The PDK used here is ASAP7 with modified .lib files: the timing, capacitance and power values were changed, while the .lef, .gds and wire RC files are unchanged. All results below are for the modified .lib, and differ from what the original PDK gives.

`src/rtl/div_defs.sv`:
```
// Shared definitions for the multi-cycle signed divider.
package div_defs;

  localparam int DIV_WIDTH = 32;
  localparam logic [31:0] DIV_ZERO_Q = 32'hFFFF_FFFF;

  typedef enum logic [1:0] {
    S_IDLE = 2'd0,
    S_ITER = 2'd1,
    S_FIX  = 2'd2
  } div_state_e;

endpackage

```
`src/rtl/div_step_32.sv`:
```
// One restoring-division step on the {R,Q} pair.
module div_step_32
  import div_defs::*;
#(
  parameter int W = DIV_WIDTH
) (
  input  logic [W-1:0] r_i,
  input  logic [W-1:0] q_i,
  input  logic [W-1:0] dvs_i,
  output logic [W-1:0] r_o,
  output logic [W-1:0] q_o
);

  logic [W:0]   sh;
  logic         geq;
  logic [W-1:0] diff;

  always_comb begin
    sh   = {r_i, q_i[W-1]};
    geq  = (sh >= {1'b0, dvs_i});
    // When geq holds the difference is below the divisor, so W bits suffice.
    diff = sh[W-1:0] - dvs_i;
    if (geq) begin
      r_o = diff;
      q_o = {q_i[W-2:0], 1'b1};
    end else begin
      r_o = sh[W-1:0];
      q_o = {q_i[W-2:0], 1'b0};
    end
  end

endmodule

```
`src/rtl/div_32_bit.sv`:
```
// Signed multi-cycle restoring divider: LO = quotient, HI = remainder.
module div_32_bit
  import div_defs::*;
#(
  parameter int WIDTH = DIV_WIDTH,
  parameter int CNT_W = 6
) (
  input  logic             clk,
  input  logic             clr,
  input  logic             start,
  input  logic [WIDTH-1:0] dividend,
  input  logic [WIDTH-1:0] divisor,
  output logic             busy,
  output logic             done,
  output logic [WIDTH-1:0] quotient,
  output logic [WIDTH-1:0] remainder,
  output logic             div_by_zero
);

  div_state_e state_q, state_d;
  logic [CNT_W-1:0] cnt_q, cnt_d;
  logic [WIDTH-1:0] r_q, r_d;
  logic [WIDTH-1:0] q_q, q_d;
  logic [WIDTH-1:0] dvs_q, dvs_d;
  logic [WIDTH-1:0] num_q, num_d;
  logic sgn_q_q, sgn_q_d;
  logic sgn_r_q, sgn_r_d;
  logic zero_q, zero_d;
  logic busy_q, busy_d;
  logic done_q, done_d;
  logic [WIDTH-1:0] quo_q, quo_d;
  logic [WIDTH-1:0] rem_q, rem_d;
  logic dz_q, dz_d;

  logic [WIDTH-1:0] r_step, q_step;
  logic [WIDTH-1:0] neg_a_in, neg_b_in;
  logic [WIDTH-1:0] neg_a, neg_b;
  logic [WIDTH-1:0] abs_num, abs_dvs;

  div_step_32 #(.W(WIDTH)) u_step (
    .r_i  (r_q),
    .q_i  (q_q),
    .dvs_i(dvs_q),
    .r_o  (r_step),
    .q_o  (q_step)
  );

  // The two negators serve operand entry in IDLE and sign fix-up in FIX.
  always_comb begin
    neg_a_in = (state_q == S_FIX) ? q_q : dividend;
    neg_b_in = (state_q == S_FIX) ? r_q : divisor;
    neg_a    = ~neg_a_in + WIDTH'(1);
    neg_b    = ~neg_b_in + WIDTH'(1);
    abs_num  = dividend[WIDTH-1] ? neg_a : dividend;
    abs_dvs  = divisor[WIDTH-1] ? neg_b : divisor;
  end

  always_comb begin
    state_d = state_q;
    cnt_d   = cnt_q;
    r_d     = r_q;
    q_d     = q_q;
    dvs_d   = dvs_q;
    num_d   = num_q;
    sgn_q_d = sgn_q_q;
    sgn_r_d = sgn_r_q;
    zero_d  = zero_q;
    busy_d  = busy_q;
    done_d  = 1'b0;
    quo_d   = quo_q;
    rem_d   = rem_q;
    dz_d    = dz_q;
    unique case (state_q)
      S_IDLE: begin
        if (start) begin
          sgn_q_d = dividend[WIDTH-1] ^ divisor[WIDTH-1];
          sgn_r_d = dividend[WIDTH-1];
          q_d     = abs_num;
          r_d     = '0;
          dvs_d   = abs_dvs;
          num_d   = dividend;
          zero_d  = (divisor == '0);
          cnt_d   = '0;
          busy_d  = 1'b1;
          state_d = S_ITER;
        end
      end
      S_ITER: begin
        r_d   = r_step;
        q_d   = q_step;
        cnt_d = cnt_q + CNT_W'(1);
        if (cnt_q == CNT_W'(WIDTH - 1)) begin
          state_d = S_FIX;
        end
      end
      S_FIX: begin
        if (zero_q) begin
          quo_d = WIDTH'(DIV_ZERO_Q);
          rem_d = num_q;
          dz_d  = 1'b1;
        end else begin
          quo_d = sgn_q_q ? neg_a : q_q;
          rem_d = sgn_r_q ? neg_b : r_q;
          dz_d  = 1'b0;
        end
        done_d  = 1'b1;
        busy_d  = 1'b0;
        state_d = S_IDLE;
      end
      default: state_d = S_IDLE;
    endcase
  end

  always_ff @(posedge clk or posedge clr) begin
    if (clr) begin
      state_q <= S_IDLE;
      cnt_q   <= '0;
      r_q     <= '0;
      q_q     <= '0;
      dvs_q   <= '0;
      num_q   <= '0;
      sgn_q_q <= 1'b0;
      sgn_r_q <= 1'b0;
      zero_q  <= 1'b0;
      busy_q  <= 1'b0;
      done_q  <= 1'b0;
      quo_q   <= '0;
      rem_q   <= '0;
      dz_q    <= 1'b0;
    end else begin
      state_q <= state_d;
      cnt_q   <= cnt_d;
      r_q     <= r_d;
      q_q     <= q_d;
      dvs_q   <= dvs_d;
      num_q   <= num_d;
      sgn_q_q <= sgn_q_d;
      sgn_r_q <= sgn_r_d;
      zero_q  <= zero_d;
      busy_q  <= busy_d;
      done_q  <= done_d;
      quo_q   <= quo_d;
      rem_q   <= rem_d;
      dz_q    <= dz_d;
    end
  end

  assign busy        = busy_q;
  assign done        = done_q;
  assign quotient    = quo_q;
  assign remainder   = rem_q;
  assign div_by_zero = dz_q;

endmodule
```
`config.mk`:
```
export PLATFORM = asap7
export DESIGN_NAME = div_32_bit
export DESIGN_NICKNAME = d
export VERILOG_FILES = /design/src/rtl/div_defs.sv /design/src/rtl/div_step_32.sv /design/src/rtl/div_32_bit.sv
export SDC_FILE = /design/constraint.sdc
export NUM_CORES = 1
export LEC_CHECK = 0
export BC_NLDM_LIB_FILES = /design/modified/asap7sc7p5t_AO_RVT_FF_nldm_211120.lib /design/modified/asap7sc7p5t_INVBUF_RVT_FF_nldm_220122.lib /design/modified/asap7sc7p5t_OA_RVT_FF_nldm_211120.lib /design/modified/asap7sc7p5t_SIMPLE_RVT_FF_nldm_211120.lib /design/modified/asap7sc7p5t_SEQ_RVT_FF_nldm_220123.lib
export BUFFER_PORTS_ARGS = -buffer_cell BUFx2_ASAP7_75t_R
export CORE_ASPECT_RATIO = 1.1
export CORE_UTILIZATION = 30
export CORNER = BC
export CTS_CLUSTER_DIAMETER = 15
export CTS_CLUSTER_SIZE = 14
export DETAILED_ROUTE_END_ITERATION = 16
export HOLD_SLACK_MARGIN = 5.0
export PLACE_DENSITY = 0.55
export SLEW_MARGIN = 0
export SYNTH_ARGS = -nofsm -noshare
export SYNTH_HDL_FRONTEND = slang
export SYNTH_SLANG_ARGS = --single-unit
```
`constraint.sdc`:
```
# times in ps, capacitances in fF
create_clock -name clk -period 410 [get_ports clk]
set_clock_uncertainty 10 [all_clocks]
set_input_delay 20.5 -clock clk [delete_from_list [all_inputs] [get_ports clk]]
set_output_delay 20.5 -clock clk [all_outputs]
set_load 2 [all_outputs]
```
`asap7_excerpts/config.mk`:
```
# From asap7/config.mk (excerpt)
# A value set with ?= is a default, which the design's own settings replace.
export DONT_USE_CELLS          = *x1p*_ASAP7* *xp*_ASAP7*
export DONT_USE_CELLS          += SDF* ICG*
export IO_PLACER_H             ?= M4
export IO_PLACER_V             ?= M5
export PLACE_DENSITY ?= 0.60
export MIN_ROUTING_LAYER       ?= M2
export MIN_CLK_ROUTING_LAYER   ?= M4
export MAX_ROUTING_LAYER       ?= M7
```
`asap7_excerpts/tech.lef`:
```
# From asap7/lef/asap7_tech_1x_201209.lef (excerpt)
LAYER M2
  TYPE ROUTING ;
  DIRECTION HORIZONTAL ;
  WIDTH 0.018 ;
  PITCH 0.045 0.036 ;
END M2
LAYER M3
  TYPE ROUTING ;
  DIRECTION VERTICAL ;
  PITCH 0.036 ;
  WIDTH 0.018 ;
END M3
LAYER M4
  TYPE ROUTING ;
  DIRECTION HORIZONTAL ;
  PITCH 0.048 ;
  WIDTH 0.024 ;
END M4
LAYER M5
  TYPE ROUTING ;
  DIRECTION VERTICAL ;
  PITCH 0.048 ;
  WIDTH 0.024 ;
END M5
LAYER M6
  TYPE ROUTING ;
  DIRECTION HORIZONTAL ;
  PITCH 0.064 ;
  WIDTH 0.032 ;
END M6
LAYER M7
  TYPE ROUTING ;
  DIRECTION VERTICAL ;
  PITCH 0.064 ;
  WIDTH 0.032 ;
  TYPE ROUTING ;
  DIRECTION VERTICAL ;
END M7
# From asap7/lef/asap7sc7p5t_28_R_1x_220121a.lef (excerpt)
SITE asap7sc7p5t
  CLASS CORE ;
  SIZE 0.054 BY 0.270 ;
END asap7sc7p5t
```
`asap7_excerpts/setRC.tcl`:
```
# From asap7/setRC.tcl (excerpt)
# kohm/um and fF/um, for estimates until the routed wires are extracted.
set_layer_rc -layer M2 -resistance 4.62311E-02 -capacitance 1.84542E-01
set_layer_rc -layer M3 -resistance 3.63251E-02 -capacitance 1.53955E-01
set_layer_rc -layer M4 -resistance 2.03083E-02 -capacitance 1.89434E-01
set_layer_rc -layer M5 -resistance 1.93005E-02 -capacitance 1.71593E-01
set_layer_rc -layer M6 -resistance 1.18619E-02 -capacitance 1.76146E-01
set_layer_rc -layer M7 -resistance 1.25311E-02 -capacitance 1.47030E-01
set_wire_rc -signal -resistance 3.23151E-02 -capacitance 1.73323E-01
set_wire_rc -clock -resistance 5.13971E-02 -capacitance 1.44549E-01
```
`asap7_excerpts/modified/cells.lib`:
```
/* modified .lib: these are not the original PDK's values */
/* An excerpt, not the whole library; the values are the modified ones that the flow read. It holds,
   for a selection of cell families, the type with the most total area after synthesis (run 1). It
   also covers part of the worst setup path after synthesis (run 1). Some of that path's arcs have
   their delay table, with only the index points near the path's slews and loads. Where several
   tables fit an arc's edges, the slowest sets its delay; tables that set no delay on this path are
   left out. The other tables are samples, cut to their first index points. Units and nominal
   conditions, the same in each file, are given once. Everything else is left out. */
/* /design/modified/asap7sc7p5t_AO_RVT_FF_nldm_211120.lib (modified) */
library (asap7sc7p5t_AO_RVT_FF_nldm_211120) {
  delay_model : table_lookup;
  capacitive_load_unit (1,ff);
  leakage_power_unit : "1pW";
  time_unit : "1ps";
  voltage_unit : "1V";
  nom_voltage : 0.77;
  lu_table_template (delay_template_7x7_x1) {
    variable_1 : input_net_transition;
    variable_2 : total_output_net_capacitance;
  }
  power_lut_template (power_template_7x7_x1) {
    variable_1 : input_transition_time;
    variable_2 : total_output_net_capacitance;
  }
  cell (AO21x1_ASAP7_75t_R) {
    area : 0.08748;
    leakage_power () {
      value : 64.7919;
    }
    pin (Y) {
      direction : output;
      function : "(A1 * A2) + (B)";
      timing () {
        related_pin : "B";
        timing_sense : positive_unate;
        timing_type : combinational;
        when : "(!A1 * A2)";
        cell_fall (delay_template_7x7_x1) {
          index_1 ("10, 20, 40");
          index_2 ("0.72, 1.44, 2.88");
          values ( \
            "13.6856, 15.5426, 18.7566", \
            "15.4609, 17.3363, 20.5697", \
            "18.2023, 20.1494, 23.4493" \
          );
        }
      }
      internal_power () {
        related_pin : "B";
        when : "(!A1 * !A2)";
        rise_power (power_template_7x7_x1) {
          index_1 ("5, 10");
          index_2 ("0.72, 1.44, 2.88");
          values ( \
            "0.139511, 0.146074, 0.151766", \
            "0.132812, 0.138212, 0.144104" \
          );
        }
      }
    }
    pin (A1) {
      direction : input;
      capacitance : 0.589008;
    }
    pin (A2) {
      direction : input;
      capacitance : 0.602464;
    }
    pin (B) {
      direction : input;
      capacitance : 0.60274;
    }
  }
}
/* /design/modified/asap7sc7p5t_INVBUF_RVT_FF_nldm_220122.lib (modified) */
library (asap7sc7p5t_INVBUF_RVT_FF_nldm_211120) {
  lu_table_template (delay_template_7x7_x1) {
    variable_1 : input_net_transition;
    variable_2 : total_output_net_capacitance;
  }
  cell (BUFx2_ASAP7_75t_R) {
    area : 0.0729;
    leakage_power () {
      value : 64.3642;
    }
    pin (Y) {
      direction : output;
      function : "A";
      timing () {
        related_pin : "A";
        timing_sense : positive_unate;
        timing_type : combinational;
        cell_rise (delay_template_7x7_x1) {
          index_1 ("5, 10, 20");
          index_2 ("1.44, 2.88");
          values ( \
            "10.5231, 12.4196", \
            "11.7875, 13.6792", \
            "14.0283, 15.9082" \
          );
        }
      }
    }
    pin (A) {
      direction : input;
      capacitance : 0.513567;
    }
  }
  cell (INVx1_ASAP7_75t_R) {
    area : 0.04374;
    leakage_power () {
      value : 15.0035;
    }
    pin (Y) {
      direction : output;
      function : "!A";
      timing () {
        related_pin : "A";
        timing_sense : negative_unate;
        timing_type : combinational;
        cell_rise (delay_template_7x7_x1) {
          index_1 ("20, 40");
          index_2 ("2.88, 5.76");
          values ( \
            "17.3602, 25.5721", \
            "23.156, 33.0573" \
          );
        }
      }
    }
    pin (A) {
      direction : input;
      capacitance : 0.793111;
    }
  }
}
/* /design/modified/asap7sc7p5t_OA_RVT_FF_nldm_211120.lib (modified) */
library (asap7sc7p5t_OA_RVT_FF_nldm_211120) {
  lu_table_template (delay_template_7x7_x1) {
    variable_1 : input_net_transition;
    variable_2 : total_output_net_capacitance;
  }
  cell (OA21x2_ASAP7_75t_R) {
    area : 0.10206;
    leakage_power () {
      value : 82.8751;
    }
    pin (Y) {
      direction : output;
      function : "(A1 * B) + (A2 * B)";
    }
    pin (A1) {
      direction : input;
      capacitance : 0.562705;
    }
    pin (A2) {
      direction : input;
      capacitance : 0.590126;
    }
    pin (B) {
      direction : input;
      capacitance : 0.579052;
    }
  }
  cell (OAI21x1_ASAP7_75t_R) {
    area : 0.11664;
    pin (Y) {
      direction : output;
      function : "(!A1 * !A2) + (!B)";
      timing () {
        related_pin : "A1";
        timing_sense : negative_unate;
        timing_type : combinational;
        cell_fall (delay_template_7x7_x1) {
          index_1 ("10, 20, 40, 80");
          index_2 ("1.44, 2.88");
          values ( \
            "8.03924, 10.9986", \
            "9.29938, 12.6722", \
            "11.1851, 15.1395", \
            "13.437, 18.5616" \
          );
        }
      }
    }
    pin (A1) {
      direction : input;
      capacitance : 1.12768;
    }
    pin (A2) {
      direction : input;
      capacitance : 0.981817;
    }
    pin (B) {
      direction : input;
      capacitance : 1.25479;
    }
  }
}
/* /design/modified/asap7sc7p5t_SIMPLE_RVT_FF_nldm_211120.lib (modified) */
library (asap7sc7p5t_SIMPLE_RVT_FF_nldm_250407) {
  lu_table_template (delay_template_7x7) {
    variable_1 : input_net_transition;
    variable_2 : total_output_net_capacitance;
  }
  power_lut_template (power_template_7x7) {
    variable_1 : input_transition_time;
    variable_2 : total_output_net_capacitance;
  }
  cell (AND2x2_ASAP7_75t_R) {
    area : 0.08748;
    cell_leakage_power : 83.1644;
    leakage_power () {
      value : 83.1644;
    }
    pin (Y) {
      direction : output;
      function : "(A * B)";
      timing () {
        related_pin : "A";
        timing_sense : positive_unate;
        timing_type : combinational;
        cell_rise (delay_template_7x7) {
          index_1 ("5, 10");
          index_2 ("1.44, 2.88, 5.76");
          values ( \
            "9.08908, 10.6454, 13.3301", \
            "9.69575, 11.2506, 13.9317" \
          );
        }
      }
    }
    pin (A) {
      direction : input;
      capacitance : 0.706909;
    }
    pin (B) {
      direction : input;
      capacitance : 0.721264;
    }
  }
  cell (FAx1_ASAP7_75t_R) {
    area : 0.20412;
    pin (CON) {
      direction : output;
      function : "(!A * !B) + (!A * !CI) + (!B * !CI)";
      timing () {
        related_pin : "B";
        timing_sense : negative_unate;
        timing_type : combinational;
        when : "(A * !CI)";
        cell_fall (delay_template_7x7) {
          index_1 ("20, 40");
          index_2 ("0.72, 1.44, 2.88");
          values ( \
            "12.6766, 15.0531, 19.6478", \
            "15.8691, 18.9433, 24.2163" \
          );
        }
      }
    }
    pin (SN) {
      direction : output;
      function : "(A * B * !CI) + (A * !B * CI) + (!A * B * CI) + (!A * !B * !CI)";
    }
    pin (A) {
      direction : input;
      capacitance : 2.39064;
    }
    pin (B) {
      direction : input;
      capacitance : 2.62312;
    }
    pin (CI) {
      direction : input;
      capacitance : 1.93201;
    }
  }
  cell (MAJx2_ASAP7_75t_R) {
    area : 0.13122;
    cell_leakage_power : 76.7821;
    leakage_power () {
      value : 76.7821;
    }
    pin (Y) {
      direction : output;
      function : "(A * B) + (A * C) + (B * C)";
    }
    pin (A) {
      direction : input;
      capacitance : 0.772304;
    }
    pin (B) {
      direction : input;
      capacitance : 1.46332;
    }
    pin (C) {
      direction : input;
      capacitance : 1.26016;
    }
  }
  cell (NAND2x1_ASAP7_75t_R) {
    area : 0.08748;
    cell_leakage_power : 58.4182;
    leakage_power () {
      value : 58.4182;
    }
    pin (Y) {
      direction : output;
      function : "(!A) + (!B)";
    }
    pin (A) {
      direction : input;
      capacitance : 1.07898;
    }
    pin (B) {
      direction : input;
      capacitance : 1.08055;
    }
  }
  cell (NAND3x1_ASAP7_75t_R) {
    area : 0.16038;
    pin (Y) {
      direction : output;
      function : "(!A) + (!B) + (!C)";
      timing () {
        related_pin : "C";
        timing_sense : negative_unate;
        timing_type : combinational;
        cell_rise (delay_template_7x7) {
          index_1 ("10, 20, 40");
          index_2 ("0.72, 1.44, 2.88");
          values ( \
            "10.5018, 12.2291, 15.5854", \
            "13.3412, 15.1051, 18.4701", \
            "17.9043, 20.144, 24.1219" \
          );
        }
      }
    }
    pin (A) {
      direction : input;
      capacitance : 1.42068;
    }
    pin (B) {
      direction : input;
      capacitance : 1.38196;
    }
    pin (C) {
      direction : input;
      capacitance : 1.33341;
    }
  }
  cell (NOR2x1_ASAP7_75t_R) {
    area : 0.08748;
    cell_leakage_power : 30.2761;
    leakage_power () {
      value : 30.2761;
    }
    pin (Y) {
      direction : output;
      function : "(!A * !B)";
      timing () {
        related_pin : "A";
        timing_sense : negative_unate;
        timing_type : combinational;
        cell_rise (delay_template_7x7) {
          index_1 ("5, 10");
          index_2 ("0.72, 1.44");
          values ( \
            "5.83477, 7.45926", \
            "6.88282, 8.55916" \
          );
        }
      }
    }
    pin (A) {
      direction : input;
      capacitance : 1.12212;
    }
    pin (B) {
      direction : input;
      capacitance : 1.13732;
    }
  }
  cell (OR3x1_ASAP7_75t_R) {
    area : 0.08748;
    cell_leakage_power : 31.3069;
    leakage_power () {
      value : 31.3069;
    }
    pin (Y) {
      direction : output;
      function : "(A) + (B) + (C)";
      timing () {
        related_pin : "B";
        timing_sense : positive_unate;
        timing_type : combinational;
        cell_fall (delay_template_7x7) {
          index_1 ("5, 10, 20");
          index_2 ("1.44, 2.88");
          values ( \
            "18.9498, 22.6545", \
            "19.8644, 23.5646", \
            "21.7765, 25.4846" \
          );
        }
      }
    }
    pin (A) {
      direction : input;
      capacitance : 0.738675;
    }
    pin (B) {
      direction : input;
      capacitance : 0.692901;
    }
    pin (C) {
      direction : input;
      capacitance : 0.730283;
    }
  }
  cell (TIEHIx1_ASAP7_75t_R) {
    area : 0.04374;
    cell_leakage_power : 0.475665;
    leakage_power () {
      value : 0.475665;
    }
    pin (H) {
      direction : output;
      function : "1";
    }
  }
  cell (XNOR2x1_ASAP7_75t_R) {
    area : 0.17496;
    pin (Y) {
      direction : output;
      function : "(A * B) + (!A * !B)";
      timing () {
        related_pin : "B";
        timing_sense : positive_unate;
        timing_type : combinational;
        when : "A";
        cell_fall (delay_template_7x7) {
          index_1 ("5, 10, 20");
          index_2 ("0.72, 1.44, 2.88");
          values ( \
            "9.21485, 10.4695, 12.7503", \
            "10.4234, 11.6716, 13.9493", \
            "12.5596, 13.8076, 16.0863" \
          );
        }
      }
    }
    pin (A) {
      direction : input;
      capacitance : 2.01746;
    }
    pin (B) {
      direction : input;
      capacitance : 2.03909;
    }
  }
  cell (XNOR2x2_ASAP7_75t_R) {
    area : 0.16038;
    cell_leakage_power : 87.9881;
    leakage_power () {
      value : 87.9881;
    }
    pin (Y) {
      direction : output;
      function : "(A * B) + (!A * !B)";
      internal_power () {
        related_pin : "B";
        rise_power (power_template_7x7) {
          index_1 ("5, 10, 20");
          index_2 ("1.44, 2.88, 5.76");
          values ( \
            "0.948132, 0.963095, 0.975794", \
            "0.939075, 0.953142, 0.966618", \
            "0.933584, 0.947933, 0.961534" \
          );
        }
      }
    }
    pin (A) {
      direction : input;
      capacitance : 1.29869;
    }
    pin (B) {
      direction : input;
      capacitance : 1.21721;
    }
  }
}
/* /design/modified/asap7sc7p5t_SEQ_RVT_FF_nldm_220123.lib (modified) */
library (asap7sc7p5t_SEQ_RVT_FF_nldm_220123) {
  lu_table_template (delay_template_7x7) {
    variable_1 : input_net_transition;
    variable_2 : total_output_net_capacitance;
  }
  power_lut_template (passive_power_template_7x1) {
    variable_1 : input_transition_time;
  }
  cell (DFFASRHQNx1_ASAP7_75t_R) {
    area : 0.37908;
    leakage_power () {
      value : 169.697;
    }
    pin (QN) {
      direction : output;
      function : "IQN";
      timing () {
        related_pin : "CLK";
        timing_sense : non_unate;
        timing_type : rising_edge;
        cell_fall (delay_template_7x7) {
          index_1 ("5, 10");
          index_2 ("2.88, 5.76");
          values ( \
            "45.3539, 54.6982", \
            "46.8457, 56.1872" \
          );
        }
      }
    }
    pin (CLK) {
      direction : input;
      capacitance : 0.422648;
      internal_power () {
        when : "(!D * !RESETN * !SETN * !QN)";
        rise_power (passive_power_template_7x1) {
          index_1 ("5, 10, 20");
          values ( \
            "0.224115, 0.220872, 0.217731" \
          );
        }
      }
    }
    pin (D) {
      direction : input;
      capacitance : 0.52368;
    }
    pin (RESETN) {
      direction : input;
      capacitance : 0.674444;
    }
    pin (SETN) {
      direction : input;
      capacitance : 0.978146;
    }
    ff (IQN,IQNN) {
      clear : "!SETN";
      clocked_on : "CLK";
      next_state : "!D";
      preset : "!RESETN";
    }
  }
}
```
Results with the modified .lib:
Word-level counts from Yosys, hierarchy flattened
Index checks and enable logic that the tools add are counted.
Word-level totals
  register bits after elaboration: 206
  output and inout bits: 67
  logic and storage cells: 58
Operators by class
  add/subtract/negate cells: 4
  magnitude comparators: 1
  equal/unequal tests: 5
  muxes and demuxes: 23
  bitwise gates (word level): 3
  reductions and logical operators: 8
Operators with widths (count)
  32-bit 2-to-1 mux: 11
  32-bit case mux with 2 select lines: 2
  32-bit by 1-bit adder with 32-bit output, second input constant: 2
  32-bit inverter: 2
  33-bit by 32-bit greater-or-equal comparator with 1-bit output: 1
  32-bit zero test: 1
  32-bit subtractor: 1
  6-bit case mux with 2 select lines: 1
  2-bit AND reduction: 4
  6-bit by 1-bit adder with 6-bit output, second input constant: 1
  6-bit by 5-bit equality test with 1-bit output, second input constant: 1
  6-bit 2-to-1 mux: 1
  1-bit 2-to-1 mux: 4
  2-bit 2-to-1 mux: 2
  2-bit != test, second input constant: 2
  2-bit case mux with 2 select lines: 1
  2-bit nonzero test: 2
  2-bit by 1-bit equality test with 1-bit output, second input constant: 1
  2-bit equality test, second input constant: 1
  2-bit zero test: 1
  1-bit case mux with 2 select lines: 1
  1-bit bitwise XOR: 1

Logic depth before layout (Yosys ltp)
Gate-level depths: netlist (run 1).
  depth after elaboration: 7
  gate-level depth with buffers: 14
  depth with buffers taken out: 13

Modules after synthesis
From an unflattened synthesis (run 1), not the netlist that was laid out.
Unflattened totals
  cell total of the unflattened synthesis: 1959
  area total of the unflattened synthesis: 246.140 um^2
Modules (own cells, without submodules)
  div_32_bit: times used 1, cells an instance 1463, area each 194.556 um^2
  div_step_32: times used 1, cells an instance 496, area each 51.584 um^2

Worst setup path after synthesis (run 1)
OpenSTA, ideal clock, no wires.
  kind: register to register
  start: register dvs_q[1]
  end: register r_q[22]
  data arrival time: 254.1 ps
  slack: 131.5 ps
  cell stages (with the launch flop): 13
  path buffers: 0
  period minus slack after synthesis: 278.5 ps
  path through: DFFASRHQNx1 INVx1 FAx1 AO21x1 AO221x1 OA211x2 OR3x1 AOI221x1 OAI21x1 AO221x1 XNOR2x1 NAND3x1 AO32x1
Between the ends
  longest elaborated chain between the ends: 3
  elaborated cells between the ends (all ways): 4
  classes of those cells: add/sub (1); order compare (1); mux (2)
Ends and longest elaborated chain
  start: declaration: RTL line div_32_bit.sv:24  | logic [WIDTH-1:0] dvs_q, dvs_d;
  start signal: assignment: RTL line div_32_bit.sv:135  | dvs_q <= dvs_d;
  32-bit subtractor / 33-bit by 32-bit greater-or-equal comparator with 1-bit output (equally long branches): RTL line div_step_32.sv:22, div_step_32.sv:20
  32-bit 2-to-1 mux *: RTL line div_step_32.sv:23  | if (geq) begin
  32-bit case mux with 2 select lines *: RTL line div_32_bit.sv:73  | unique case (state_q)
  end signal: assignment: RTL line div_32_bit.sv:133  | r_q <= r_d;
  end: declaration: RTL line div_32_bit.sv:22  | logic [WIDTH-1:0] r_q, r_d;
Every way passes the cells marked *; elsewhere a longest branch is shown, timed or not.
A chain may end at the register's enable or synchronous reset.

Worst setup path after layout (run 1)
  start: register state_q[1]
  end: register q_q[16]
Between the ends
  longest elaborated chain between the ends: 7
  elaborated cells between the ends (all ways): 12
  classes of those cells: add/sub (1); eq/ne (3); mux (4); bitwise (1); reduce/logical (3)
Ends and longest elaborated chain
  start: declaration: RTL line div_32_bit.sv:20  | div_state_e state_q, state_d;
  start signal: assignment: RTL line div_32_bit.sv:131  | state_q <= state_d;
  2-bit equality test: RTL line div_32_bit.sv:50  | neg_a_in = (state_q == S_FIX) ? q_q : dividend;
  32-bit 2-to-1 mux: RTL line div_32_bit.sv:50
  32-bit inverter: RTL line div_32_bit.sv:52  | neg_a = ~neg_a_in + WIDTH'(1);
  32-bit by 1-bit adder with 32-bit output: RTL line div_32_bit.sv:52
  32-bit 2-to-1 mux: RTL line div_32_bit.sv:54  | abs_num = dividend[WIDTH-1] ? neg_a : dividend;
  32-bit 2-to-1 mux: RTL line div_32_bit.sv:75  | if (start) begin
  32-bit case mux with 2 select lines: RTL line div_32_bit.sv:73
  end signal: assignment: RTL line div_32_bit.sv:134  | q_q <= q_d;
  end: declaration: RTL line div_32_bit.sv:23  | logic [WIDTH-1:0] q_q, q_d;
Parallel ways exist; a longest one is shown, timed or not. The select of a mux whose other input is x is not followed.

The excerpt's cells in the synthesized netlist (run 1)
Instances and area
  DFFASRHQNx1: count 205, area of all instances 77.711 um^2
  AO21x1: count 186, area of all instances 16.271 um^2
  XNOR2x2: count 98, area of all instances 15.717 um^2
  OA21x2: count 132, area of all instances 13.472 um^2
  NAND2x1: count 137, area of all instances 11.985 um^2
  BUFx2: count 117, area of all instances 8.529 um^2
  INVx1: count 183, area of all instances 8.004 um^2
  AND2x2: count 91, area of all instances 7.961 um^2
  OAI21x1: count 42, area of all instances 4.899 um^2
  OR3x1: count 52, area of all instances 4.549 um^2
  NAND3x1: count 26, area of all instances 4.170 um^2
  NOR2x1: count 46, area of all instances 4.024 um^2
  MAJx2: count 26, area of all instances 3.412 um^2
  XNOR2x1: count 2, area of all instances 0.350 um^2
  FAx1: count 1, area of all instances 0.204 um^2
  TIEHIx1: count 1, area of all instances 0.044 um^2
  other types (35): count 420, area of all instances 50.374 um^2
  all cells: count 1765, area of all instances 231.676 um^2

Worst setup path after synthesis (run 1), arc by arc
OpenSTA, ideal clock, no wires.
Start of the path
  kind: register to register
  launch clock arrival: 0.0 ps
Arcs
  DFFASRHQNx1: arc CLK to QN, transitions rise to fall, slew at the input 0.0 ps, fanout 3, load 3.27 fF, cell delay 45.1 ps, output arrival 45.1 ps
  INVx1: arc A to Y, transitions fall to rise, slew at the input 27.8 ps, fanout 2, load 3.39 fF, cell delay 21.2 ps, output arrival 66.3 ps
  FAx1: arc B to CON, transitions rise to fall, slew at the input 28.2 ps, fanout 2, load 1.89 fF, cell delay 18.2 ps, output arrival 84.5 ps
  AO21x1: arc B to Y, transitions fall to fall, slew at the input 25.4 ps, fanout 2, load 0.95 fF, cell delay 16.8 ps, output arrival 101.3 ps
  AO221x1: arc B1 to Y, transitions fall to fall, slew at the input 7.3 ps, fanout 3, load 1.84 fF, cell delay 19.8 ps, output arrival 121.1 ps
  OA211x2: arc B to Y, transitions fall to fall, slew at the input 12.3 ps, fanout 1, load 0.69 fF, cell delay 25.9 ps, output arrival 146.9 ps
  OR3x1: arc B to Y, transitions fall to fall, slew at the input 9.2 ps, fanout 2, load 2.18 fF, cell delay 21.6 ps, output arrival 168.6 ps
  AOI221x1: arc B2 to Y, transitions fall to rise, slew at the input 13.6 ps, fanout 2, load 2.34 fF, cell delay 15.5 ps, output arrival 184.0 ps
  OAI21x1: arc A1 to Y, transitions rise to fall, slew at the input 24.0 ps, fanout 2, load 1.61 fF, cell delay 10.1 ps, output arrival 194.1 ps
  AO221x1: arc B2 to Y, transitions fall to fall, slew at the input 13.0 ps, fanout 1, load 2.04 fF, cell delay 22.1 ps, output arrival 216.2 ps
  XNOR2x1: arc B to Y, transitions fall to fall, slew at the input 12.9 ps, fanout 2, load 1.89 fF, cell delay 13.0 ps, output arrival 229.2 ps
  NAND3x1: arc C to Y, transitions fall to rise, slew at the input 11.0 ps, fanout 1, load 0.45 fF, cell delay 10.1 ps, output arrival 239.4 ps
  AO32x1: arc A2 to Y, transitions rise to rise, slew at the input 11.2 ps, fanout 1, load 0.52 fF, cell delay 14.8 ps, output arrival 254.1 ps
At the end point
  data arrival time: 254.1 ps
  data required time: 385.7 ps
  slack: 131.5 ps

Results with the modified .lib:
==> run summary, run 1 <==
The sequential power share is 0.242. The number of iterations in the first detailed-routing pass is 6. Measured along the y axis, the die boundary spans just over 30 µm. The share of the core filled with cells is 0.355. The net count reported at finish is 2,294.

The die width is about 28 µm. In the routed design, unresolved DRC markers number 0. STA puts the critical path data arrival time at around 380 ps. Across the VDD grid, the largest voltage drop is about 7.5 mV. The number of cell rows came out at ~110. Sorting the synthesized cells by area gives the leading types as DFFASRHQNx1 34%, AO21x1 7.0%, XNOR2x2 6.8%, OA21x2 5.8%, NAND2x1 5.2%.

The first-pass GRT wire length came out at slightly above 10,000 µm. The combinational cell fraction of total power is 0.655. The post-CTS setup buffer count came out at 0. The antenna diode count is 0.

The via-per-instance ratio is about 7.7. The largest total area in the synthesized netlist belongs to DFFASRHQNx1. Dividing the synthesized area by the synthesized cell count gives around 0.13 µm².

The post-detailed-routing wire length came out at roughly 6900 µm. For this run, the number of Yosys warnings is 1. The boundary pin count is roughly 130. The tree is rooted in a BUFx8. The worst hold slack came out at approximately 8.5 ps. The synthesized area is 232 µm².

The net switching power came out at about 2400 µW. The element type at the critical path start is a flip-flop. The CTS tree is built. The worst setup slack after placement came out at slightly below 70 ps. The clock net sink count came out at between 200 and 250. Of the post-synthesis cell area, the dominant cell type holds 0.335. The wire length the detailed router placed on M2 came out at around 2600 µm. The number of buffers inserted during clock tree synthesis is 18. The number of max-slew violations in the final report came out at 0. Dividing the final minimum period by the clock period gives 0.861. Of the total power, the clock network draws 0.104.

The region available for standard cell placement spans between 700 and 800 µm². Setup repair after global routing left no endpoint under its margin. The area of the die came out at approximately 890 µm². The wire length per cell came out at around 2.8 µm.

In the synthesized netlist the dominant register cell turns out to be DFFASRHQNx1. The critical path in this run is classified as reg -> reg. In the global route stage, overall resource usage came out at 0.0909.

The post-synthesis async set-or-reset flop share is 1.00. The maximum clock rate is between 2000 and 3000 MHz. The clock-pin slew on the worst setup and hold paths is between 8 and 9 ps. The buffers plus inverters on the worst setup path is 3.

The final-report hold violation count is 0. After synthesis the netlist holds a flip-flop and latch count of roughly 210. The worst setup path is captured at a flip-flop.

Entering global routing, the biggest net connects 97 pins. The count of input and output buffers is ~130. The transition time at the pin with the least slew margin came out at approximately 230 ps. The clock reaches the later pin of the worst-skew pair after ~54 ps. The setup slack after layout came out at roughly 57 ps.

The first-iteration detailed-routing DRC count came out at ~440. The maximum buffer depth of the clock tree is 3. The number of different library cells used by synthesis comes to just over 50. The post-synthesis cell count is around 1,800.

The flow ran to the end, and the final reports show no timing, DRC or antenna violations. The switching portion of total power came out at 0.465. In the detailed route, the total length drawn on M3 is 3540 µm. The post-layout minimum cycle time came out at 353 ps. Relative to the synthesized area, the layout overhead comes to 17.3%. In this design, the critical path's most frequently occurring cell is NAND2x1. The fraction of final layout cells with drive strength greater than 1 is 0.399. The placer congestion estimate is about 0.58. The total of hold buffers inserted after clock tree synthesis came out at roughly 210. The number of gates resized after cts came out at 0. The relative max-transition margin is 0.274.

The static leakage is between 0.1 and 0.15 µW. The routed length on M4 came out at between 600 and 700 µm. The worst hold path belongs to the class in -> reg. In this run the register-to-register setup slack is 57 ps. In this run the remaining antenna-violating nets after routing total 0. The power density normalized to cell area came out at approximately 19,000 mW/mm². For this run, the register share of the synthesized area comes to 0.335. The maximum fanout count along the critical path came out at between 80 and 90. The detailed-route via count came out at ~19,000. Max-cap violations in this run came to 0.

Detailed placement ended at an HPWL of approximately 4800 µm. The number of global-route vias before repair came out at between 15,000 and 20,000. The total negative setup slack is 0 ps. Setup violations remaining at the end of the flow were counted as 0. On the worst path, the slowest cell contributes a delay of around 46 ps. The design draws between 5000 and 6000 µW. The H-tree level count came out at 1. The kind of cell with the highest combined delay along the critical path is buffers and inverters. The worst path required time came out at 437 ps. After synthesis, the most frequently instantiated cells are 205 x DFFASRHQNx1, 186 x AO21x1, 183 x INVx1. Among all cell types in the netlist, the one instantiated most often is DFFASRHQNx1. The initial core utilization came out at 0.303. The total overflow left after global routing is 0. On the critical path, the stage with the largest delay is an instance of DFFASRHQNx1. The signal on the critical path passes through INVx3 > NAND2x2 > BUFx6f > BUFx3 > OA21x2 > NAND2x1 > XNOR2x2 > NAND2x1 > AO32x1 > NAND2x1 > OA21x2. The internal power consumption is 2770 µW.
-- sequential cells by signal, summed over array words and instances (netlist names) --
name	cells
sgn_q_q	1
quotient	32
q_q	32
state_q	2
remainder	32
busy	1
done	1
div_by_zero	1
cnt_q	6
dvs_q	32
r_q	32
num_q	32
zero_q	1
-- final timing paths --
kind | from | cells past startpoint | endpoint
min in group asynchronous | clr | 7 | q_q[0]
worst max-delay path | state_q[1] | 11 | q_q[16]
worst max register to register | state_q[1] | 11 | q_q[16]
worst min register to register | quotient[17] | 1 | quotient[17]
max in group asynchronous | clr | 7 | q_q[28]
worst min-delay path | dividend[14] | 5 | q_q[14]
-- logic make-up after synthesis --
family                     after synthesis  synth area share
AOI/OAI and AO/OA                      590             0.280
and+or+nand+nor                        492             0.200
buffers and inverters                  325            0.0819
DFF                                    205             0.335
xor gates and xnor gates               125            0.0867
adders and majority gates               27            0.0156
other                                    1          0.000189
-- metal layers --
layer  global-route usage  up-vias  share of wire
M7                      0        -              0
M6                      0        0              0
M5                 0.0163        0          0.025
M4                 0.0169      146          0.090
M3                  0.196     1158           0.51
M2                  0.210    11000           0.37
M1                      -     6789              -
-- layout make-up --
class                   count  area [µm²]
inverters                 191        8.57
fillers                  3755         493
clock buffers              19        5.66
flip-flops and latches    205        77.7
repair buffers            371        27.9
tie cells                 205        8.97
well taps                 268        7.81
multi-input cells        1234         135
clock inverters             1      0.0729
-- cell usage in the layout (no fill, tap or decap), types with 52 or more instances in the layout --
| master | count |
|---|---|
| BUFx2 | 342 |
| DFFASRHQNx1 | 205 |
| TIEHIx1 | 205 |
| AO21x1 | 186 |
| INVx1 | 181 |
| NAND2x1 | 136 |
| OA21x2 | 132 |
| XNOR2x2 | 98 |
| AND2x2 | 91 |
| AND3x1 | 74 |
| OA211x2 | 72 |
| OR3x1 | 52 |
-- stage by stage --
| step | cell area [µm²] | cells |
|---|---|---|
| 2_1_floorplan | 241 | 1969 |
| 3_3_place_gp | 251 | 2265 |
| 3_5_place_dp | 251 | 2265 |
| 4_1_cts | 272 | 2493 |
| 5_1_grt | 272 | 2494 |
| 6_report | 272 | 2494 |
-- power groups by stage --
stage / logic (µW) / clock network, µW / registers (µW)
after floorplan: 3000 / 0 / 1130
after global placement: 3260 / 0 / 1250
after detailed placement: 3280 / 0 / 1250
after CTS: 3370 / 542 / 1250
after global routing: 3510 / 562 / 1270
final: 3380 / 536 / 1250
-- tightest hold or removal path, cell delays in order --
cell and delay [ps]:
BUFx2 8, BUFx2 13, AO21x1 13, OA21x2 15
AO21x1 10
Note: power is estimated with default switching activity, not from simulation.
==> run 2, diff against run 1 <==
- HOLD_SLACK_MARGIN: 5.0 -> 10.0
Results with the modified .lib:
==> run 2 against run 1 <==
  * Design area grew 0.97%
  * Final cell count grew 1.4%
  * Sequential power is essentially flat
  * Worst hold slack gained 5.1 ps
  * Sequential share of layout area shrank 0.27 points
  * Combinational power is essentially flat
  * Clock power is essentially flat
  * Critical path type unchanged
  * Critical endpoint is now dvs_q[28]
==> run summary, run 2 (synthesis results as in run 1) <==
The run finished with clean final reports. The antenna diode count is 0 (unchanged). The wire length per cell is 2.74 µm (-0.98%). The post-layout minimum cycle time came to 352 ps (-1.45 ps). The maximum clock rate came out at 2840 MHz (+0.41%). The worst path required time is 437 ps (about the same). The share of the clock period used by the worst path came out at 0.857 (-0.00353).

The relative max-transition margin came out at 0.282 (+0.00792). The worst reg2reg path endpoint is dvs_q[28]. The final-report hold violation count came to 0 (unchanged). The final setup violation count came to 0 (unchanged). The post-detailed-routing wire length is 6940 µm (+0.45%).

The number of cell rows is 107 (unchanged). The die width came to 28.5 µm (unchanged). The detailed-route via count is 19,300 (+0.86%).

The number of iterations in the first detailed-routing pass was 4 (-2). The fraction of final layout cells with drive strength greater than 1 came to 0.409 (+0.00956). The cell depth of the worst hold path came to 7 (+2). The maximum fanout count along the critical path came out at 88 (unchanged). The static leakage is 0.116 µW (+1.3%). The first-pass GRT wire length was 10,200 µm (+0.60%). The worst IR drop on VDD is 7.46 mV (about the same).

The cell count of the worst reg-to-reg path is 13 (+2). The area growth from synthesis to layout is 18.4%. The vertical extent of the die came out at 31.1 µm (unchanged). The number of global-route vias before repair is 17,100 (+0.78%). The initial core utilization is 0.303 (unchanged). The power density normalized to cell area is 18,900 mW/mm² (-0.84%).

For hold timing, the worst endpoint is dvs_q[31]. The maximum buffer depth of the clock tree is 3 (unchanged). The DRC violation count after routing is 0 (unchanged).

The category of the worst setup path capture point is a flip-flop. The number of buffers inserted during clock tree synthesis came out at 18 (unchanged). The number of max-slew violations in the final report came to 0 (unchanged). The first-iteration detailed-routing DRC count was 409 (-7.7%). The boundary pin count is 134 (unchanged).

The number of filler cells placed in the layout came out at 3,765 (+0.27%). The HPWL after detailed placement is 4770 µm (unchanged). The area of the core region was 764 µm² (unchanged).

The path category of the worst min-delay check is in -> reg. The arrival time of data at the critical path endpoint came out at 379 ps (-2 ps). The latest clock arrival within the worst-skew pair came out at 54 ps (about the same). In this run the critical register-to-register path is launched from state_q[1]. The share of the core filled with cells came out at 0.359 (+0.00343). The area of the die came to 888 µm² (unchanged). The via-per-instance ratio is 7.62 (-0.58%). Setup repair after global routing left no endpoint under its margin. The number of gates resized after cts is 0 (unchanged). Leaving out fill and tap cells, the most frequent cell in the layout is BUFx2.

The sum of overflow across all layers after global routing is 0 (unchanged). The final total power came out at 5170 µW (+0.12%). The flop-to-flop setup slack is 58 ps (about the same). The placer congestion estimate was 0.576 (unchanged). The worst setup path is launched from a flip-flop. The H-tree level count is 1 (unchanged). The setup path with the least slack is of type reg -> reg. The global router's overall resource usage is 0.0914 (+0.000501). The worst hold path begins at divisor[30].

TritonCTS built the clock tree. The clock-pin slew on the worst setup and hold paths is 10 ps (+2 ps). The transition time at the pin with the least slew margin came out at 230 ps (-2.53 ps). The count of input and output buffers was 133 (unchanged).

The count of maximum capacitance violations is 0 (unchanged). In the layout the commonest cells are 378 x BUFx2, 205 x DFFASRHQNx1, 205 x TIEHIx1. The total negative setup slack is 0 ps (unchanged). The remaining number of nets flagged by the antenna check after routing is 0 (unchanged). The buffer cell driving the clock tree root is BUFx8. The net count reported at finish came to 2,330 (+1.6%). The clock net sink count is 205 (unchanged). The maximum number of pins on one net before global-route repair is 97 (unchanged).
[run 2: cell types whose count changed in the layout (fill, tap and decap cells not counted), sizes merged]
cell / delta
BUF: +36
[run 2: what timing repair did]
item	in CTS	in global routing
endpoints found under the hold margin	202	0
hold buffers	245	0
setup buffers	0	0
[run 2: worst max-delay path by stage]
stage	start	end	slack, ps
2_1_floorplan	clr	busy	27
3_3_place_gp	state_q[1]	quotient[31]	71
3_5_place_dp	state_q[1]	quotient[31]	69
4_1_cts	state_q[1]	quotient[31]	65
5_1_grt	state_q[1]	q_q[16]	55
6_report	state_q[1]	dvs_q[28]	58
[run 2: metrics by stage]
step	instance area, µm²	hold slack [ps]	worst slack [ps]	cells
floorplan	241	13.2	27.1	1969
global placement	251	20.8	71.0	2265
detailed placement	251	20.3	69.1	2265
CTS	274	10.1	65.3	2530
global route	274	11.9	55.1	2530
finish	274	13.7	58.5	2530
[run 2: final cells by class]
type | count | area [µm²] | area share
inverter | 191 | 8.57 | 0.0313
sequential | 205 | 77.7 | 0.283
tap | 268 | 7.81 | 0.0285
multi-input combinational | 1234 | 135 | 0.492
tie | 205 | 8.97 | 0.0327
clock buffer | 19 | 5.66 | 0.0206
clock inverter | 1 | 0.0729 | 0.000266
timing repair buffer | 407 | 30.5 | 0.111
[run 2: worst max-delay path: stages, from the launching register on]
cell and delay, ps:
DFFASRHQNx1 47, INVx3 27, NAND2x2 10, BUFx6f 27, AOI21x1 35, AND5x2 26, AND3x4 16, AND3x4 14
AND3x1 16, XNOR2x2 20, NAND2x1 5, OA211x2 19, BUFx2 10, AO21x1 9
[run 2: per-layer routing]
metal / GRT usage / wire [µm]
M7: 0 / 0
M6: 0 / 0
M5: 0.0164 / 175
M4: 0.0165 / 634
M3: 0.197 / 3560
M2: 0.211 / 2570
[run 2: power by group]
| part | total, µW | internal [µW] | switching [µW] |
|---|---|---|---|
| sequential | 1250 | 844 | 404 |
| clock | 535 | 267 | 268 |
| combinational | 3390 | 1660 | 1730 |
==> run 3, diff against run 2 <==
- CORE_ASPECT_RATIO: 1.1 -> 0.7
Results with the modified .lib:
==> run 3 against run 2 <==
  * Sequential cell count unchanged
  * Register-to-register slack lost 23 ps
  * Global-route usage grew 0.11 points
  * Highest routed layer unchanged
  * Critical path type unchanged
  * Design area shrank 0.55%
  * Setup slack lost 23 ps
  * Critical path depth is 1 lower
==> run summary, run 3 (synthesis results as in run 1) <==
The clock-pin slew on the worst setup and hold paths was 9 ps (about the same). The first-pass GRT wire length was 10,200 µm (+0.69%). The wire length per cell came out at 2.85 µm (+3.8%). The CTS tree is built.

Leaving out fill and tap cells, the most frequent cell in the layout is BUFx2. The post-detailed-routing wire length was 7040 µm (+1.4%). The worst setup slack after placement is 88.7 ps (+19.5 ps). The maximum number of pins on one net before global-route repair came out at 118 (+22%). The via-per-instance ratio was 7.99 (+4.9%).

The setup slack after layout came out at 35.9 ps (-22.6 ps). The area of the die is 889 µm² (+0.18%). The number of global-route vias before repair came out at 17,000 (-0.74%). The element type at the critical path start is a flip-flop. The number of buffers inserted during clock tree synthesis is 18 (unchanged). The post-layout minimum cycle time is 374 ps (+22.6 ps). Setup repair after global routing left no endpoint under its margin. The final-report hold violation count came out at 0 (unchanged). The HPWL after detailed placement came out at 4770 µm (about the same). The number of cell rows came to 85 (-21%). The total non-filler cell area in the finished layout is 273 µm² (-0.55%).

The register cell area after layout came out at 77.7 µm² (unchanged). The type of the worst setup path is reg -> reg. The worst setup path is captured at a flip-flop. The fraction of final layout cells with drive strength greater than 1 came out at 0.408 (-0.000785). The DRC violation count after routing came out at 0 (unchanged). The relative max-transition margin is 0.0346 (-0.247). The boundary pin count came out at 134 (unchanged).

The final setup violation count was 0 (unchanged). The area of the core region is 761 µm² (-0.46%). The arrival time of data at the critical path endpoint is 402 ps (+23 ps).

The antenna diode count came to 0 (unchanged). The placed cell area came out at 249 µm² (-0.58%). The cell family contributing the most delay on the critical path is simple AND/OR/NAND/NOR gates. The sum of overflow across all layers after global routing is 0 (unchanged). The initial core utilization is 0.304 (+0.00139). The run finished with clean final reports. The combined area of the multi-input logic cells came out at 135 µm² (unchanged). The die width came to 35.2 µm (+24%).

The post-CTS setup buffer count is 0 (unchanged). The clock net sink count is 205 (unchanged). The longest individual stage delay on the worst path was 58 ps (+11 ps). The path class of the tightest hold or removal check is in -> reg.

The vertical extent of the die is 25.3 µm (-19%). The total of hold buffers inserted after clock tree synthesis was 238 (-2.9%). In the layout the commonest cells are 373 x BUFx2, 205 x DFFASRHQNx1, 205 x TIEHIx1.

The maximum buffer depth of the clock tree was 3 (unchanged). The worst path required time was 438 ps (about the same). The H-tree level count came out at 1 (unchanged). The count of maximum capacitance violations is 0 (unchanged).

The transition time at the pin with the least slew margin came out at 309 ps (+79.0 ps). The buffer cell driving the clock tree root is BUFx8. The detailed-route via count came out at 19,700 (+2.5%). The first-iteration detailed-routing DRC count is 522 (+28%). The latest clock arrival within the worst-skew pair came out at 54 ps (about the same). The maximum fanout count along the critical path is 88 (unchanged). The power density normalized to cell area is 19,100 mW/mm² (+1.4%).

The remaining number of nets flagged by the antenna check after routing is 0 (unchanged). The share of the clock period used by the worst path was 0.912 (+0.0550). The count of input and output buffers came out at 133 (unchanged). The layout overhead on the synthesized area came out at 17.7%. The global router's overall resource usage is 0.0925 (+0.00109). The number of gates resized after cts came out at 0 (unchanged).

The number of iterations in the first detailed-routing pass came out at 4 (unchanged). The worst IR drop on VDD was 4.97 mV (-33%). The worst hold slack is 12.2 ps (-1.47 ps).

Walking the worst path, the cells encountered are NAND2x2 > BUFx6f > NAND2x1 > OA21x2 > AND3x1 > AND3x4 > AND3x1 > XNOR2x2 > NAND2x1 > OA211x2 > BUFx2 > AO21x1. The slowest stage of the critical path belongs to the cell DFFASRHQNx1. The total negative setup slack is 0 ps (unchanged). The number of filler cells placed in the layout came to 3,752 (-0.35%). The placer congestion estimate is 0.586 (+1.8%). The number of max-slew violations in the final report came out at 0 (unchanged). The maximum clock rate is 2670 MHz (-6.0%).

The net count reported at finish is 2,327 (-0.13%). The buffers plus inverters on the worst setup path came out at 2 (-1). The static leakage is 0.116 µW (+0.20%).
-- run 3: cell types whose count changed in the layout (fill, tap and decap cells not counted), sizes merged --
cell,before,now
BUF,426,423
-- run 3: worst register-to-register path, stage by stage, from the launching register on --
cell	delay [ps]
DFFASRHQNx1	58
NAND2x2	12
BUFx6f	17
NAND2x1	128
OA21x2	23
AND3x1	14
AND3x4	15
AND3x1	19
XNOR2x2	20
NAND2x1	5
OA211x2	19
BUFx2	11
AO21x1	8
-- run 3: area by class of cell --
cell class | count | share of cell area
clock buffer | 19 | 0.0207
multi-input combinational | 1234 | 0.495
sequential | 205 | 0.285
inverter | 191 | 0.0314
clock inverter | 1 | 0.000267
tie | 205 | 0.0329
tap | 213 | 0.0228
timing repair buffer | 404 | 0.112
-- run 3: worst paths after layout --
path | depth (start not counted) | startpoint | to | slack (ps)
min in group asynchronous | 8 | clr | num_q[0] | 19
setup reg to reg | 12 | state_q[0] | dvs_q[28] | 36
max in group asynchronous | 9 | clr | remainder[25] | 289
setup / recovery | 12 | state_q[0] | dvs_q[28] | 36
hold / removal | 4 | start | state_q[0] | 12
hold reg to reg | 1 | quotient[12] | quotient[12] | 26
-- run 3: where the power goes --
part	leakage, µW	internal, µW	switching (µW)
clock	0.00422	267	270
combinational	0.0905	1670	1760
sequential	0.0216	844	403
total	0.116	2780	2440
-- run 3: metrics by stage --
stage	total power (µW)	instances	util
floorplan	4130	1969	-
global placement	4540	2211	0.328
detailed placement	4550	2211	0.328
CTS	5180	2469	0.358
global route	5400	2472	0.358
finish	5210	2472	0.358
-- run 3: metal layers --
metal / up-vias / global-route usage / wire, µm
M3: 1480 / 0.168 / 3080
M7: - / 0 / 0
M4: 131 / 0.0308 / 885
M6: 0 / 0 / 0
M5: 0 / 0.0116 / 139
M1: 6854 / - / -
M2: 11300 / 0.242 / 2940
